## src/rtl/msu_sched.sv

```systemverilog
// Round-robin scheduler that time-shares one modular squarer among NUM_REQ requesters.
// Optional iteration watchdog: define MSU_SCHED_WDOG_EN.

package redun_mont_pkg;
  localparam int DAT_BITS = 16;
  localparam int TOT_BITS = 20;
endpackage

module msu_sched #(
  parameter int NUM_REQ     = 4,
  parameter int SQ_IN_BITS  = redun_mont_pkg::DAT_BITS,
  parameter int SQ_OUT_BITS = redun_mont_pkg::TOT_BITS,
  parameter int T_LEN       = 64,
  parameter int WDOG_BITS   = 10,
  localparam int ID_W       = (NUM_REQ > 1) ? $clog2(NUM_REQ) : 1
) (
  input  logic                          clk,
  input  logic                          reset,
  input  logic [NUM_REQ-1:0]            req_valid,
  output logic [NUM_REQ-1:0]            req_ready,
  input  logic [NUM_REQ*T_LEN-1:0]      req_t_final,
  input  logic [NUM_REQ*SQ_IN_BITS-1:0] req_sq_in,
  output logic                          rsp_valid,
  input  logic                          rsp_ready,
  output logic [ID_W-1:0]               rsp_id,
  output logic [T_LEN-1:0]              rsp_t,
  output logic [SQ_OUT_BITS-1:0]        rsp_sq,
  output logic                          sq_reset,
  output logic                          sq_start,
  output logic [SQ_IN_BITS-1:0]         sq_in,
  input  logic                          sq_valid,
  input  logic [SQ_OUT_BITS-1:0]        sq_out,
  input  logic                          sq_locked,
  output logic                          busy
);

  typedef enum logic [2:0] {
    S_IDLE    = 3'd0,
    S_GRANT   = 3'd1,
    S_START   = 3'd2,
    S_COMPUTE = 3'd3,
    S_RESULT  = 3'd4,
    S_FLUSH   = 3'd5
  } state_t;

  state_t                  r_state;
  state_t                  w_state_nxt;
  logic [ID_W-1:0]         r_ptr;
  logic [ID_W-1:0]         r_id;
  logic [T_LEN-1:0]        r_cnt;
  logic [T_LEN-1:0]        r_t_final;
  logic [T_LEN-1:0]        r_rsp_t;
  logic [SQ_OUT_BITS-1:0]  r_rsp_sq;
  logic [SQ_IN_BITS-1:0]   r_sq_in;
  logic [NUM_REQ-1:0]      r_req_ready;
  logic                    r_rsp_valid;
  logic                    r_sq_start;
  logic                    r_sq_reset;
  logic                    r_busy;
  logic [T_LEN-1:0]        w_cnt_inc;
  logic [ID_W-1:0]         w_win_id;
  logic [ID_W-1:0]         w_idx;
  logic [ID_W-1:0]         w_ptr_nxt;
  logic                    w_win_found;
  logic                    w_done;
  logic                    w_wdog_to;
  logic [T_LEN-1:0]        w_tf [NUM_REQ];
  logic [SQ_IN_BITS-1:0]   w_si [NUM_REQ];

  for (genvar g = 0; g < NUM_REQ; g++) begin : g_unpack
    assign w_tf[g] = req_t_final[g*T_LEN +: T_LEN];
    assign w_si[g] = req_sq_in[g*SQ_IN_BITS +: SQ_IN_BITS];
  end

  assign w_cnt_inc = r_cnt + T_LEN'(1);
  assign w_done    = sq_valid && (w_cnt_inc == r_t_final);
  assign w_ptr_nxt = (w_win_id == ID_W'(NUM_REQ - 1)) ? '0 : w_win_id + ID_W'(1);

`ifdef MSU_SCHED_WDOG_EN
  logic [WDOG_BITS-1:0] r_wdog;

  // Watchdog: counts COMPUTE cycles since the last squarer pulse.
  always_ff @(posedge clk or posedge reset) begin
    if (reset) begin
      r_wdog <= '0;
    end else if ((r_state != S_COMPUTE) || sq_valid) begin
      r_wdog <= '0;
    end else begin
      r_wdog <= r_wdog + WDOG_BITS'(1);
    end
  end

  assign w_wdog_to = (r_state == S_COMPUTE) && (&r_wdog) && !sq_valid;
`else
  // No watchdog in this build; the width parameter stays for a uniform interface.
  assign w_wdog_to = (WDOG_BITS < 0);
`endif

  // Round-robin search starting at the grant pointer.
  always_comb begin
    w_win_found = 1'b0;
    w_win_id    = '0;
    w_idx       = '0;
    for (int k = 0; k < NUM_REQ; k++) begin
      w_idx = ID_W'((int'(r_ptr) + k) % NUM_REQ);
      if (!w_win_found && req_valid[w_idx]) begin
        w_win_found = 1'b1;
        w_win_id    = w_idx;
      end else begin
        w_win_found = w_win_found;
      end
    end
  end

  // Next-state logic.
  always_comb begin
    w_state_nxt = r_state;
    case (r_state)
      S_IDLE: begin
        if (w_win_found && sq_locked) w_state_nxt = S_GRANT;
        else                          w_state_nxt = S_IDLE;
      end
      S_GRANT: begin
        if (w_tf[r_id] == '0) w_state_nxt = S_RESULT;
        else                  w_state_nxt = S_START;
      end
      S_START: begin
        if (!sq_locked) w_state_nxt = S_RESULT;
        else            w_state_nxt = S_COMPUTE;
      end
      S_COMPUTE: begin
        if (!sq_locked || w_done || w_wdog_to) w_state_nxt = S_RESULT;
        else                                   w_state_nxt = S_COMPUTE;
      end
      S_RESULT: begin
        if (rsp_ready) w_state_nxt = S_FLUSH;
        else           w_state_nxt = S_RESULT;
      end
      S_FLUSH: w_state_nxt = S_IDLE;
      default: w_state_nxt = S_IDLE;
    endcase
  end

  // State register.
  always_ff @(posedge clk or posedge reset) begin
    if (reset) r_state <= S_IDLE;
    else       r_state <= w_state_nxt;
  end

  // Control outputs are registered from the next state so they align with it.
  always_ff @(posedge clk or posedge reset) begin
    if (reset) begin
      r_ptr       <= '0;
      r_cnt       <= '0;
      r_req_ready <= '0;
      r_rsp_valid <= 1'b0;
      r_sq_start  <= 1'b0;
      r_sq_reset  <= 1'b1;
      r_busy      <= 1'b0;
    end else begin
      if ((r_state == S_IDLE) && (w_state_nxt == S_GRANT)) begin
        r_ptr       <= w_ptr_nxt;
        r_req_ready <= NUM_REQ'(1) << w_win_id;
      end else begin
        r_req_ready <= '0;
      end
      if (r_state != S_COMPUTE)          r_cnt <= '0;
      else if (sq_valid && sq_locked)    r_cnt <= w_cnt_inc;
      r_rsp_valid <= (w_state_nxt == S_RESULT);
      r_sq_start  <= (w_state_nxt == S_START);
      r_sq_reset  <= (w_state_nxt == S_IDLE) || (w_state_nxt == S_FLUSH);
      r_busy      <= (w_state_nxt != S_IDLE);
    end
  end

  // Job and result data; deliberately left without reset.
  always_ff @(posedge clk) begin
    case (r_state)
      S_IDLE: begin
        if (w_state_nxt == S_GRANT) r_id <= w_win_id;
      end
      S_GRANT: begin
        r_t_final <= w_tf[r_id];
        r_sq_in   <= w_si[r_id];
        if (w_tf[r_id] == '0) begin
          r_rsp_sq <= SQ_OUT_BITS'(w_si[r_id]);
          r_rsp_t  <= '0;
        end
      end
      S_START: begin
        if (!sq_locked) r_rsp_t <= '1;
      end
      S_COMPUTE: begin
        if (!sq_locked) begin
          r_rsp_t <= '1;
        end else if (sq_valid) begin
          r_rsp_sq <= sq_out;
          if (w_done) r_rsp_t <= r_t_final;
        end else if (w_wdog_to) begin
          r_rsp_t <= '1;
        end
      end
      default: begin
      end
    endcase
  end

  assign req_ready = r_req_ready;
  assign rsp_valid = r_rsp_valid;
  assign rsp_id    = r_id;
  assign rsp_t     = r_rsp_t;
  assign rsp_sq    = r_rsp_sq;
  assign sq_reset  = r_sq_reset;
  assign sq_start  = r_sq_start;
  assign sq_in     = r_sq_in;
  assign busy      = r_busy;

endmodule

```

## config.mk

```make
export PLATFORM = ihp-sg13g2
export DESIGN_NAME = msu_sched
export DESIGN_NICKNAME = d
export VERILOG_FILES = /design/src/rtl/msu_sched.sv
export SDC_FILE = /design/constraint.sdc
export NUM_CORES = 1
export LEC_CHECK = 0
export ABC_AREA = 1
export BUFFER_PORTS_ARGS = -buffer_cell sg13g2_buf_2
export CAP_MARGIN = 20
export CORE_UTILIZATION = 55
export CTS_BUF_LIST = sg13g2_buf_4 sg13g2_buf_8
export CTS_CLUSTER_DIAMETER = 150
export DETAILED_ROUTE_END_ITERATION = 12
export PLACE_DENSITY_LB_ADDON = 0.25
export SLEW_MARGIN = 20
export SYNTH_ARGS = -nofsm -noshare
export SYNTH_HDL_FRONTEND = slang
export SYNTH_SLANG_ARGS = --single-unit
```

## constraint.sdc

```tcl
create_clock -name clk -period 7.93 [get_ports clk]
set_input_delay 0.3965 -clock clk [delete_from_list [all_inputs] [get_ports clk]]
set_output_delay 0.3965 -clock clk [all_outputs]
set_load 0.02 [all_outputs]
```

## After elaboration in Yosys (flattened, before gate mapping)

Index checks and enable logic that the tools add are counted.

| cells by class | value |
|---|---|
| bitwise operators | 1 |
| muxes and demuxes | 42 |
| $add $sub $neg | 5 |
| reductions and logical operators | 23 |
| order comparisons | 5 |
| equal/unequal tests | 17 |
| shift-type cells | 1 |

Operator list:

| operator | number |
|---|---|
| $mux W64 | 9 |
| $pmux W64 S3 | 1 |
| $bmux W64 S2 | 1 |
| $add A64 B1 Y64 const B | 1 |
| $eq A64 B64 Y1 | 1 |
| $logic_not A64 Y1 | 1 |
| $mux W20 | 3 |
| $pmux W20 S2 | 1 |
| $bmux W16 S2 | 1 |
| $mux W16 | 2 |
| $pmux W3 S5 | 1 |
| $lt A2 B3 Y1 const B | 4 |
| $mux W1 | 10 |
| $mux W2 | 5 |
| $eq A3 B2 Y1 const B | 3 |
| $eq A3 B3 Y1 const B | 3 |
| $mux W3 | 3 |
| $bmux W1 S2 | 4 |
| $ne A2 B2 Y1 const B | 4 |
| $logic_and A1 B1 Y1 | 7 |
| $eq A3 B1 Y1 const B | 2 |
| $logic_not A3 Y1 | 2 |
| $ne A3 B3 Y1 const B | 2 |
| $reduce_bool A3 Y1 | 2 |
| other kinds (14) | 21 |

| word-level totals | value |
|---|---|
| register bits after elaboration | 243 |
| output and inout port bits | 110 |
| word-level logic and storage cells | 107 |

## Longest topological paths before layout

Gate-level depths: netlist of run 1.

| depth | value |
|---|---|
| word-level depth | 18 |
| depth in mapped cells | 35 |
| mapped depth without buffers | 28 |

## Least setup slack after synthesis of run 1

OpenSTA, ideal clock, no wires.

| timing path | value |
|---|---|
| path kind | register to register |
| start | reg r_cnt[1] |
| end | reg r_rsp_t[10] (netlist: rsp_t[10]) |
| setup slack | 4788 ps |
| stages on the path, launching flop included | 33 |
| path buffers | 11 |
| data arrival time | 3024 ps |
| clock period less this slack | 3142 ps |
| setup time | 118 ps |
| cells stage by stage | dfrbpq_1 > buf_8 > nand3_1 > nor3_2 > nand4_1 > buf_4 > nor3_2 > nand4_1 > buf_4 > nor3_2 > nand4_1 > buf_4 > nor3_2 > buf_8 > nand2_2 > buf_4 > nor2_2 > buf_8 > nand4_1 > buf_2 > nor2_2 > xnor2_1 > xnor2_1 > nand3_1 > nor2_2 > nand3_1 > nand2_2 > buf_8 > nand3_1 > buf_8 > buf_16 > nand2_2 > nand2_2 |

| between the ends | value |
|---|---|
| longest elaborated chain between the ends | 5 |

Ends and longest elaborated chain:

| element | line | source |
|---|---|---|
| from (decl) | 50 | `logic [T_LEN-1:0] r_cnt;` |
| from (signal assigned) | 168 | `else if (sq_valid && sq_locked) r_cnt <= w_cnt_inc;` |
| $add A64 B1 Y64 | 75 | `assign w_cnt_inc = r_cnt + T_LEN'(1);` |
| $eq A64 B64 Y1 | 76 | `assign w_done = sq_valid && (w_cnt_inc == r_t_final);` |
| $logic_and A1 B1 Y1 | 76 |  |
| $ne A3 B3 Y1 (no source line) | - |  |
| $reduce_and A5 Y1 (no source line) | - |  |
| to (signal assigned) | 198 | `if (w_done) r_rsp_t <= r_t_final;` |
| to (decl) | 52 | `logic [T_LEN-1:0] r_rsp_t;` |

No other way between the ends.
A chain may end at the register's enable or synchronous reset.

## Worst setup path after layout of run 1

| timing path | value |
|---|---|
| start | reg r_cnt[0] |
| end | reg r_rsp_t[28] (netlist: rsp_t[28]) |

The elaborated chain is that of the path after synthesis.

==> impl_metrics.toml, run 1 <==
[clocking]
ctsRootBufferMaster = "buf_8"
cts_buffers = 40
cts_max_path_buffers = 3
clock_latency_ns = 0.28
cts_tree = "done"
cts_sinks = 243
cts-htree-levels = 3
clk_pin_slew_ns = 0.03
post_cts_resize_count = 0
hold_buffers = 0
cts_setup_buffers = 0

[layout]
finalNetCount = 3292
fill_cells = 2715
multi_input_area_mm2 = 0.0137
area_growth_pct = 21.0
design_area_mm2 = 0.0351
regArea_mm2 = 0.0119
diodes = 0
drive_above_1_share = 0.218
instances_no_fill = 2943

[pwr]
powerDensity_mw_per_mm2 = 147
ir_worst_vdd_mv = 4.22
p_total_mw = 5.17
power.leakage_nw = 1240

[logic_synthesis]
synth_mux_area_frac = 0
synth.largest_area_cell = "dfrbpq_1"
ys_types = 30
synth-compound-area-share = 0.185
netlist_instances = 2244
ys_top_cells_by_area = "dfrbpq_1 41%, a21oi_1 10%, nand2_1 8.3%, o21ai_1 7.4%, inv_1 5.9%"
synth.most_common_cell = "nand2_1"
synth_flop_cell = "dfrbpq_1"
synth_area_mm2 = 0.0290
yosys.area_share.simple = 0.258
ys_seq_area_frac = 0.410
avgSynthCellArea_um2 = 12.9
synth_seq_cells = 243
synth_commonest_cells = "331 x nand2_1, 330 x a21oi_1, 313 x inv_1"
ys_warn_count = 1
synth_comb_area_leader = "simple AND/OR/NAND/NOR gates"
synth_top_area_share = 0.410
synthXorXnorAreaFrac = 0.0275

[critical_path]
end_kind = "flop"
crit_required_ns = 8.10
critPathArrivalTime_ns = 5.20
r2r.worst_path.cells = 27
cp.buffers_inverters = 7
path_class = "flop to flop"
crit_slowest_cell = "nand4_1"
critPathLaunchType = "flop"
crit_family = "simple AND/OR/NAND/NOR gates"
crit_top_cell = "buf_1"
r2r_setup_slack_ns = 2.90
crit_fanout = 8
r2r-start = "r_cnt[0]$_DFFE_PP0P_"
slowest_delay_ns = 0.32
reg2reg_to = "rsp_t[28]$_SDFFCE_PN0P_"

[timing]
period_share = 0.635
fin_tns_setup_ns = 0
worstMarginPinSlew_ns = 0.555
setup_viol = 0
rsz0062_at_grt = "false"
hold_viol = 0
slew_viol_final = 0
slew_headroom = 0.779
drv_fanout = 0
min_period_ns = 5.03
max_freq_mhz = 199
fin_skew_ns = 0.0139

[floorplanning]
boundaryPins = 459
rows = 60
nWellTaps = 0
dieWidth_um = 265
fp.dieH_um = 265
initial_core_util = 0.558
die_area_mm2 = 0.0701
core_mm2 = 0.0520

[grt]
first_global_vias = 17100
grt_pass1_wl_um = 119000
track_usage = 0.147
antenna_found_initial = 0
gr-total-overflow = 0
grt_max_degree = 9

[min_path]
min_to = "rsp_t[23]$_SDFFCE_PN0P_"
holdPathStages = 2
hold_class = "flop to flop"
min-delay-start = "rsp_t[23]$_SDFFCE_PN0P_"

[drt]
vias_per_cell = 5.86
ant_nets = 0
metal2_length_um = 36200
dr.pass1.iters = 5
totalWireLength_um = 80700
dr_wl_metal4_um = 4430
wl_metal3_um = 40000
drc = 0
via_count = 17200
wl_per_cell_um = 27.4
drt_iter0_drc = 1057

[placed_design]
dp_hpwl_um = 69300
gp_congestion = 0.659
numPlacedInstances = 2901
io_buffers = 458
place_area_mm2 = 0.0341

[job]
cap_violations = 0

[status]
outcome = "finished, final reports clean"
==> layout by cell type (no fill, tap or decap) <==
cell      synthesis  routed
a21o_1           17      17
a21oi_1         330     330
and2_1            3       3
and4_1            1       1
buf_1           145     207
buf_2             4     458
buf_8            13      41
dfrbpq_1        243     243
inv_1           313     313
inv_2             2       2
inv_4             0       1
nand2_1         331     331
nand2_2         129     129
nand2b_1         16      16
nand3_1          74      74
nand3b_1          2       2
nand4_1          92      92
nor2_1          170     170
nor2_2            5       5
nor2b_1           8       8
nor2b_2           1       1
nor3_1           27      27
nor3_2            6       6
nor4_1            7       7
o21ai_1         237     237
or3_1             1       1
tiehi             1     166
xnor2_1          49      49
xor2_1            6       6
==> sequential cells by signal, summed over array words and instances (netlist names) <==
name and cells:
r_cnt 64, r_t_final 64, rsp_t 64, rsp_sq 20, sq_in 16, req_ready 4
r_state 3, r_ptr 2, rsp_id 2, busy 1, rsp_valid 1, sq_reset 1
sq_start 1
==> where the power goes <==
part | internal (mW) | total (mW) | switching (mW)
sequential | 2.17 | 2.38 | 0.207
combinational | 0.682 | 2.09 | 1.41
clock | 0.383 | 0.695 | 0.311
total | 3.24 | 5.17 | 1.93
==> kinds of logic after synthesis <==
family                    after synthesis
other                                   1
AOI/OAI and AO/OA                     584
xor gates and xnor gates               55
buffers and inverters                 488
DFF                                   243
and+or+nand+nor                       873
==> layer usage <==
metal   part of all wire  global-route usage  up-vias
Metal5            0.0012                   0        -
Metal4             0.055              0.0115       10
Metal3              0.50               0.260      692
Metal2              0.45               0.321     7835
Metal1                 -                   -     8696
==> cell type report <==
type                    count  area share
multi-input cells        1512       0.389
flip-flops and latches    243       0.339
clock buffers              41      0.0275
tie cells                 166      0.0343
repair buffers            665       0.161
clock inverters             1    0.000310
inverters                 315      0.0489
==> worst reg2reg max path: stages (launching register included) <==
cell and delay, ns:
dfrbpq_1 0.28, nand3_1 0.19, nor3_2 0.17, nand4_1 0.27
nor3_2 0.19, nand4_1 0.26, nor3_2 0.15, nand4_1 0.25
nor3_2 0.23, buf_1 0.22, nand2_2 0.18, nor2_2 0.13
buf_1 0.21, nand4_1 0.32, nor2_2 0.11, xnor2_1 0.15
xnor2_1 0.13, nand3_1 0.11, nor2_2 0.08, nand3_1 0.09
nand2_2 0.05, buf_1 0.17, buf_1 0.21, buf_1 0.19
buf_1 0.19, buf_1 0.20, nand4_1 0.15, nand2_2 0.06
==> through the flow <==
step | utilization | hold WS (ns) | setup slack [ns]
after floorplan | - | 0.267 | 4.79
after global placement | 0.656 | 0.275 | 3.29
after detailed placement | 0.656 | 0.279 | 3.05
after CTS | 0.675 | 0.269 | 3.03
after global routing | 0.675 | 0.270 | 2.40
final | 0.675 | 0.285 | 2.90
==> worst max path at each step <==
stage / startpoint / end / slack (ns) / depth (start not counted)
detailed placement: r_cnt[0]$_DFFE_PP0P_ / rsp_t[28]$_SDFFCE_PN0P_ / 3.05 / 27
global route: r_cnt[0]$_DFFE_PP0P_ / rsp_t[24]$_SDFFCE_PN0P_ / 2.40 / 27
global placement: r_cnt[0]$_DFFE_PP0P_ / rsp_t[33]$_SDFFCE_PN0P_ / 3.29 / 27
floorplan: r_cnt[1]$_DFFE_PP0P_ / rsp_t[10]$_SDFFCE_PN0P_ / 4.79 / 32
CTS: r_cnt[0]$_DFFE_PP0P_ / rsp_t[28]$_SDFFCE_PN0P_ / 3.03 / 27
finish: r_cnt[0]$_DFFE_PP0P_ / rsp_t[28]$_SDFFCE_PN0P_ / 2.90 / 27
(Power assumes the default switching activity.)
==> run 2: changes to the inputs <==
==> constraint.sdc (replaced) <==
create_clock -name clk -period 5.25 [get_ports clk]
set_input_delay 0.2625 -clock clk [delete_from_list [all_inputs] [get_ports clk]]
set_output_delay 0.2625 -clock clk [all_outputs]
set_load 0.02 [all_outputs]
==> impl_metrics.toml, run 2 (synthesis results as in run 1) <==
[clocking]
clk_pin_slew_ns = 0.03
ctsRootBufferMaster = "buf_8"
cts_tree = "done"
cts-htree-levels = 3
cts_buffers = 40
post_cts_resize_count = 0
cts_setup_buffers = 0
cts_max_path_buffers = 3
hold_buffers = 0
clock_latency_ns = 0.28
cts_sinks = 243

[placed_design]
place_area_mm2 = 0.0341
numPlacedInstances = 2900
io_buffers = 458
gp_congestion = 0.651
dp_hpwl_um = 69200

[drt]
drt_iter0_drc = 1184
totalWireLength_um = 80500
wl_per_cell_um = 27.4
vias_per_cell = 5.82
via_count = 17100
drc = 0
ant_nets = 0
dr.pass1.iters = 5

[floorplanning]
core_mm2 = 0.0520
dieWidth_um = 265
initial_core_util = 0.558
die_area_mm2 = 0.0701
rows = 60
nWellTaps = 0
boundaryPins = 459
fp.dieH_um = 265

[layout]
area_growth_pct = 21.1
drive_above_1_share = 0.219
diodes = 0
instances_no_fill = 2944
finalNetCount = 3293
design_area_mm2 = 0.0351
final_cell_mix = "460 x buf_2, 331 x nand2_1, 330 x a21oi_1"
final_common_cell = "buf_2"

[critical_path]
cp.buffers_inverters = 7
crit_slowest_cell = "nor3_2"
crit_fanout = 8
crit_required_ns = 5.41
reg2reg_to = "rsp_t[28]$_SDFFCE_PN0P_"
slowest_delay_ns = 0.30
critPathArrivalTime_ns = 4.95
r2r.worst_path.cells = 27
r2r-start = "r_cnt[0]$_DFFE_PP0P_"
crit_family = "simple AND/OR/NAND/NOR gates"
r2r_setup_slack_ns = 0.46
critPathLaunchType = "flop"
end_kind = "flop"
crit_top_cell = "buf_1"
path_class = "flop to flop"

[timing]
hold_viol = 0
period_share = 0.913
setup_viol = 0
rsz0062_at_grt = "false"
fin_skew_ns = 0.0122
drv_fanout = 0
slew_headroom = 0.797
slew_viol_final = 0
max_freq_mhz = 209
fin_tns_setup_ns = 0
worstMarginPinSlew_ns = 0.508
min_period_ns = 4.79

[grt]
antenna_found_initial = 0
first_global_vias = 16800
track_usage = 0.146
gr-total-overflow = 0
grt_max_degree = 9
grt_pass1_wl_um = 118000

[pwr]
powerDensity_mw_per_mm2 = 222
p_sw_frac = 0.372
ir_worst_vdd_mv = 6.75
p_comb_frac = 0.404
internal_power_mw = 4.89
power.leakage_nw = 1230
power_frac_seq = 0.462
switchingPower_mw = 2.89
p_clk_frac = 0.134

[min_path]
min-delay-start = "sq_out[16]"
hold_class = "input port to flop"
holdPathStages = 3
min_to = "rsp_sq[16]$_SDFFCE_PN0P_"

[status]
outcome = "finished, final reports clean"

[job]
cap_violations = 0
run 2: cell count changes in the layout (fill, tap and decap cells not counted):
cell,before,now
buf_4,0,1
buf_1,207,205
buf_2,458,460
run 2: worst max-delay path by stage:
| stage | from | to | cells past startpoint |
|---|---|---|---|
| after global placement | r_cnt[0]$_DFFE_PP0P_ | rsp_t[27]$_SDFFCE_PN0P_ | 28 |
| after floorplan | r_cnt[1]$_DFFE_PP0P_ | rsp_t[10]$_SDFFCE_PN0P_ | 32 |
| after CTS | r_cnt[0]$_DFFE_PP0P_ | rsp_t[28]$_SDFFCE_PN0P_ | 26 |
| after global routing | r_cnt[0]$_DFFE_PP0P_ | rsp_t[31]$_SDFFCE_PN0P_ | 27 |
| after detailed placement | r_cnt[0]$_DFFE_PP0P_ | rsp_t[28]$_SDFFCE_PN0P_ | 26 |
| final | r_cnt[0]$_DFFE_PP0P_ | rsp_t[28]$_SDFFCE_PN0P_ | 27 |
run 2: through the flow:
stage | total power [mW] | setup slack (ns) | hold WS [ns] | util
6_report | 7.79 | 0.458 | 0.162 | 0.675
5_1_grt | 8.25 | 0.0782 | 0.132 | 0.675
4_1_cts | 7.78 | 0.532 | 0.133 | 0.675
3_5_place_dp | 6.73 | 0.562 | 0.278 | 0.656
3_3_place_gp | 6.62 | 0.836 | 0.277 | 0.656
2_1_floorplan | 5.62 | 2.11 | 0.267 | -
run 2: layout make-up:
cell class | instances | area [um^2]
Fill cell | 2752 | 16900
Multi-Input combinational cell | 1512 | 13700
Sequential cell | 243 | 11900
Timing Repair Buffer | 666 | 5680
Clock inverter | 1 | 10.9
Clock buffer | 41 | 967
Inverter | 315 | 1720
Tie cell | 166 | 1200
run 2: power groups by stage:
stage | logic (mW) | clock network (mW) | registers [mW]
floorplan | 1.98 | 0 | 3.64
global placement | 3.01 | 0 | 3.61
detailed placement | 3.11 | 0 | 3.62
CTS | 3.12 | 1.05 | 3.60
global route | 3.49 | 1.12 | 3.64
finish | 3.15 | 1.04 | 3.60
run 2: metal layers:
layer	vias up	global-route usage	wire (um)
Metal4	14	0.00522	4730
Metal1	8673	-	-
Metal3	691	0.259	39700
Metal2	7745	0.326	36000
Metal5	-	0	178
run 2: worst min-delay path: stages:
cell and delay [ns]:
buf_2 0.06, nand3_1 0.04, o21ai_1 0.04
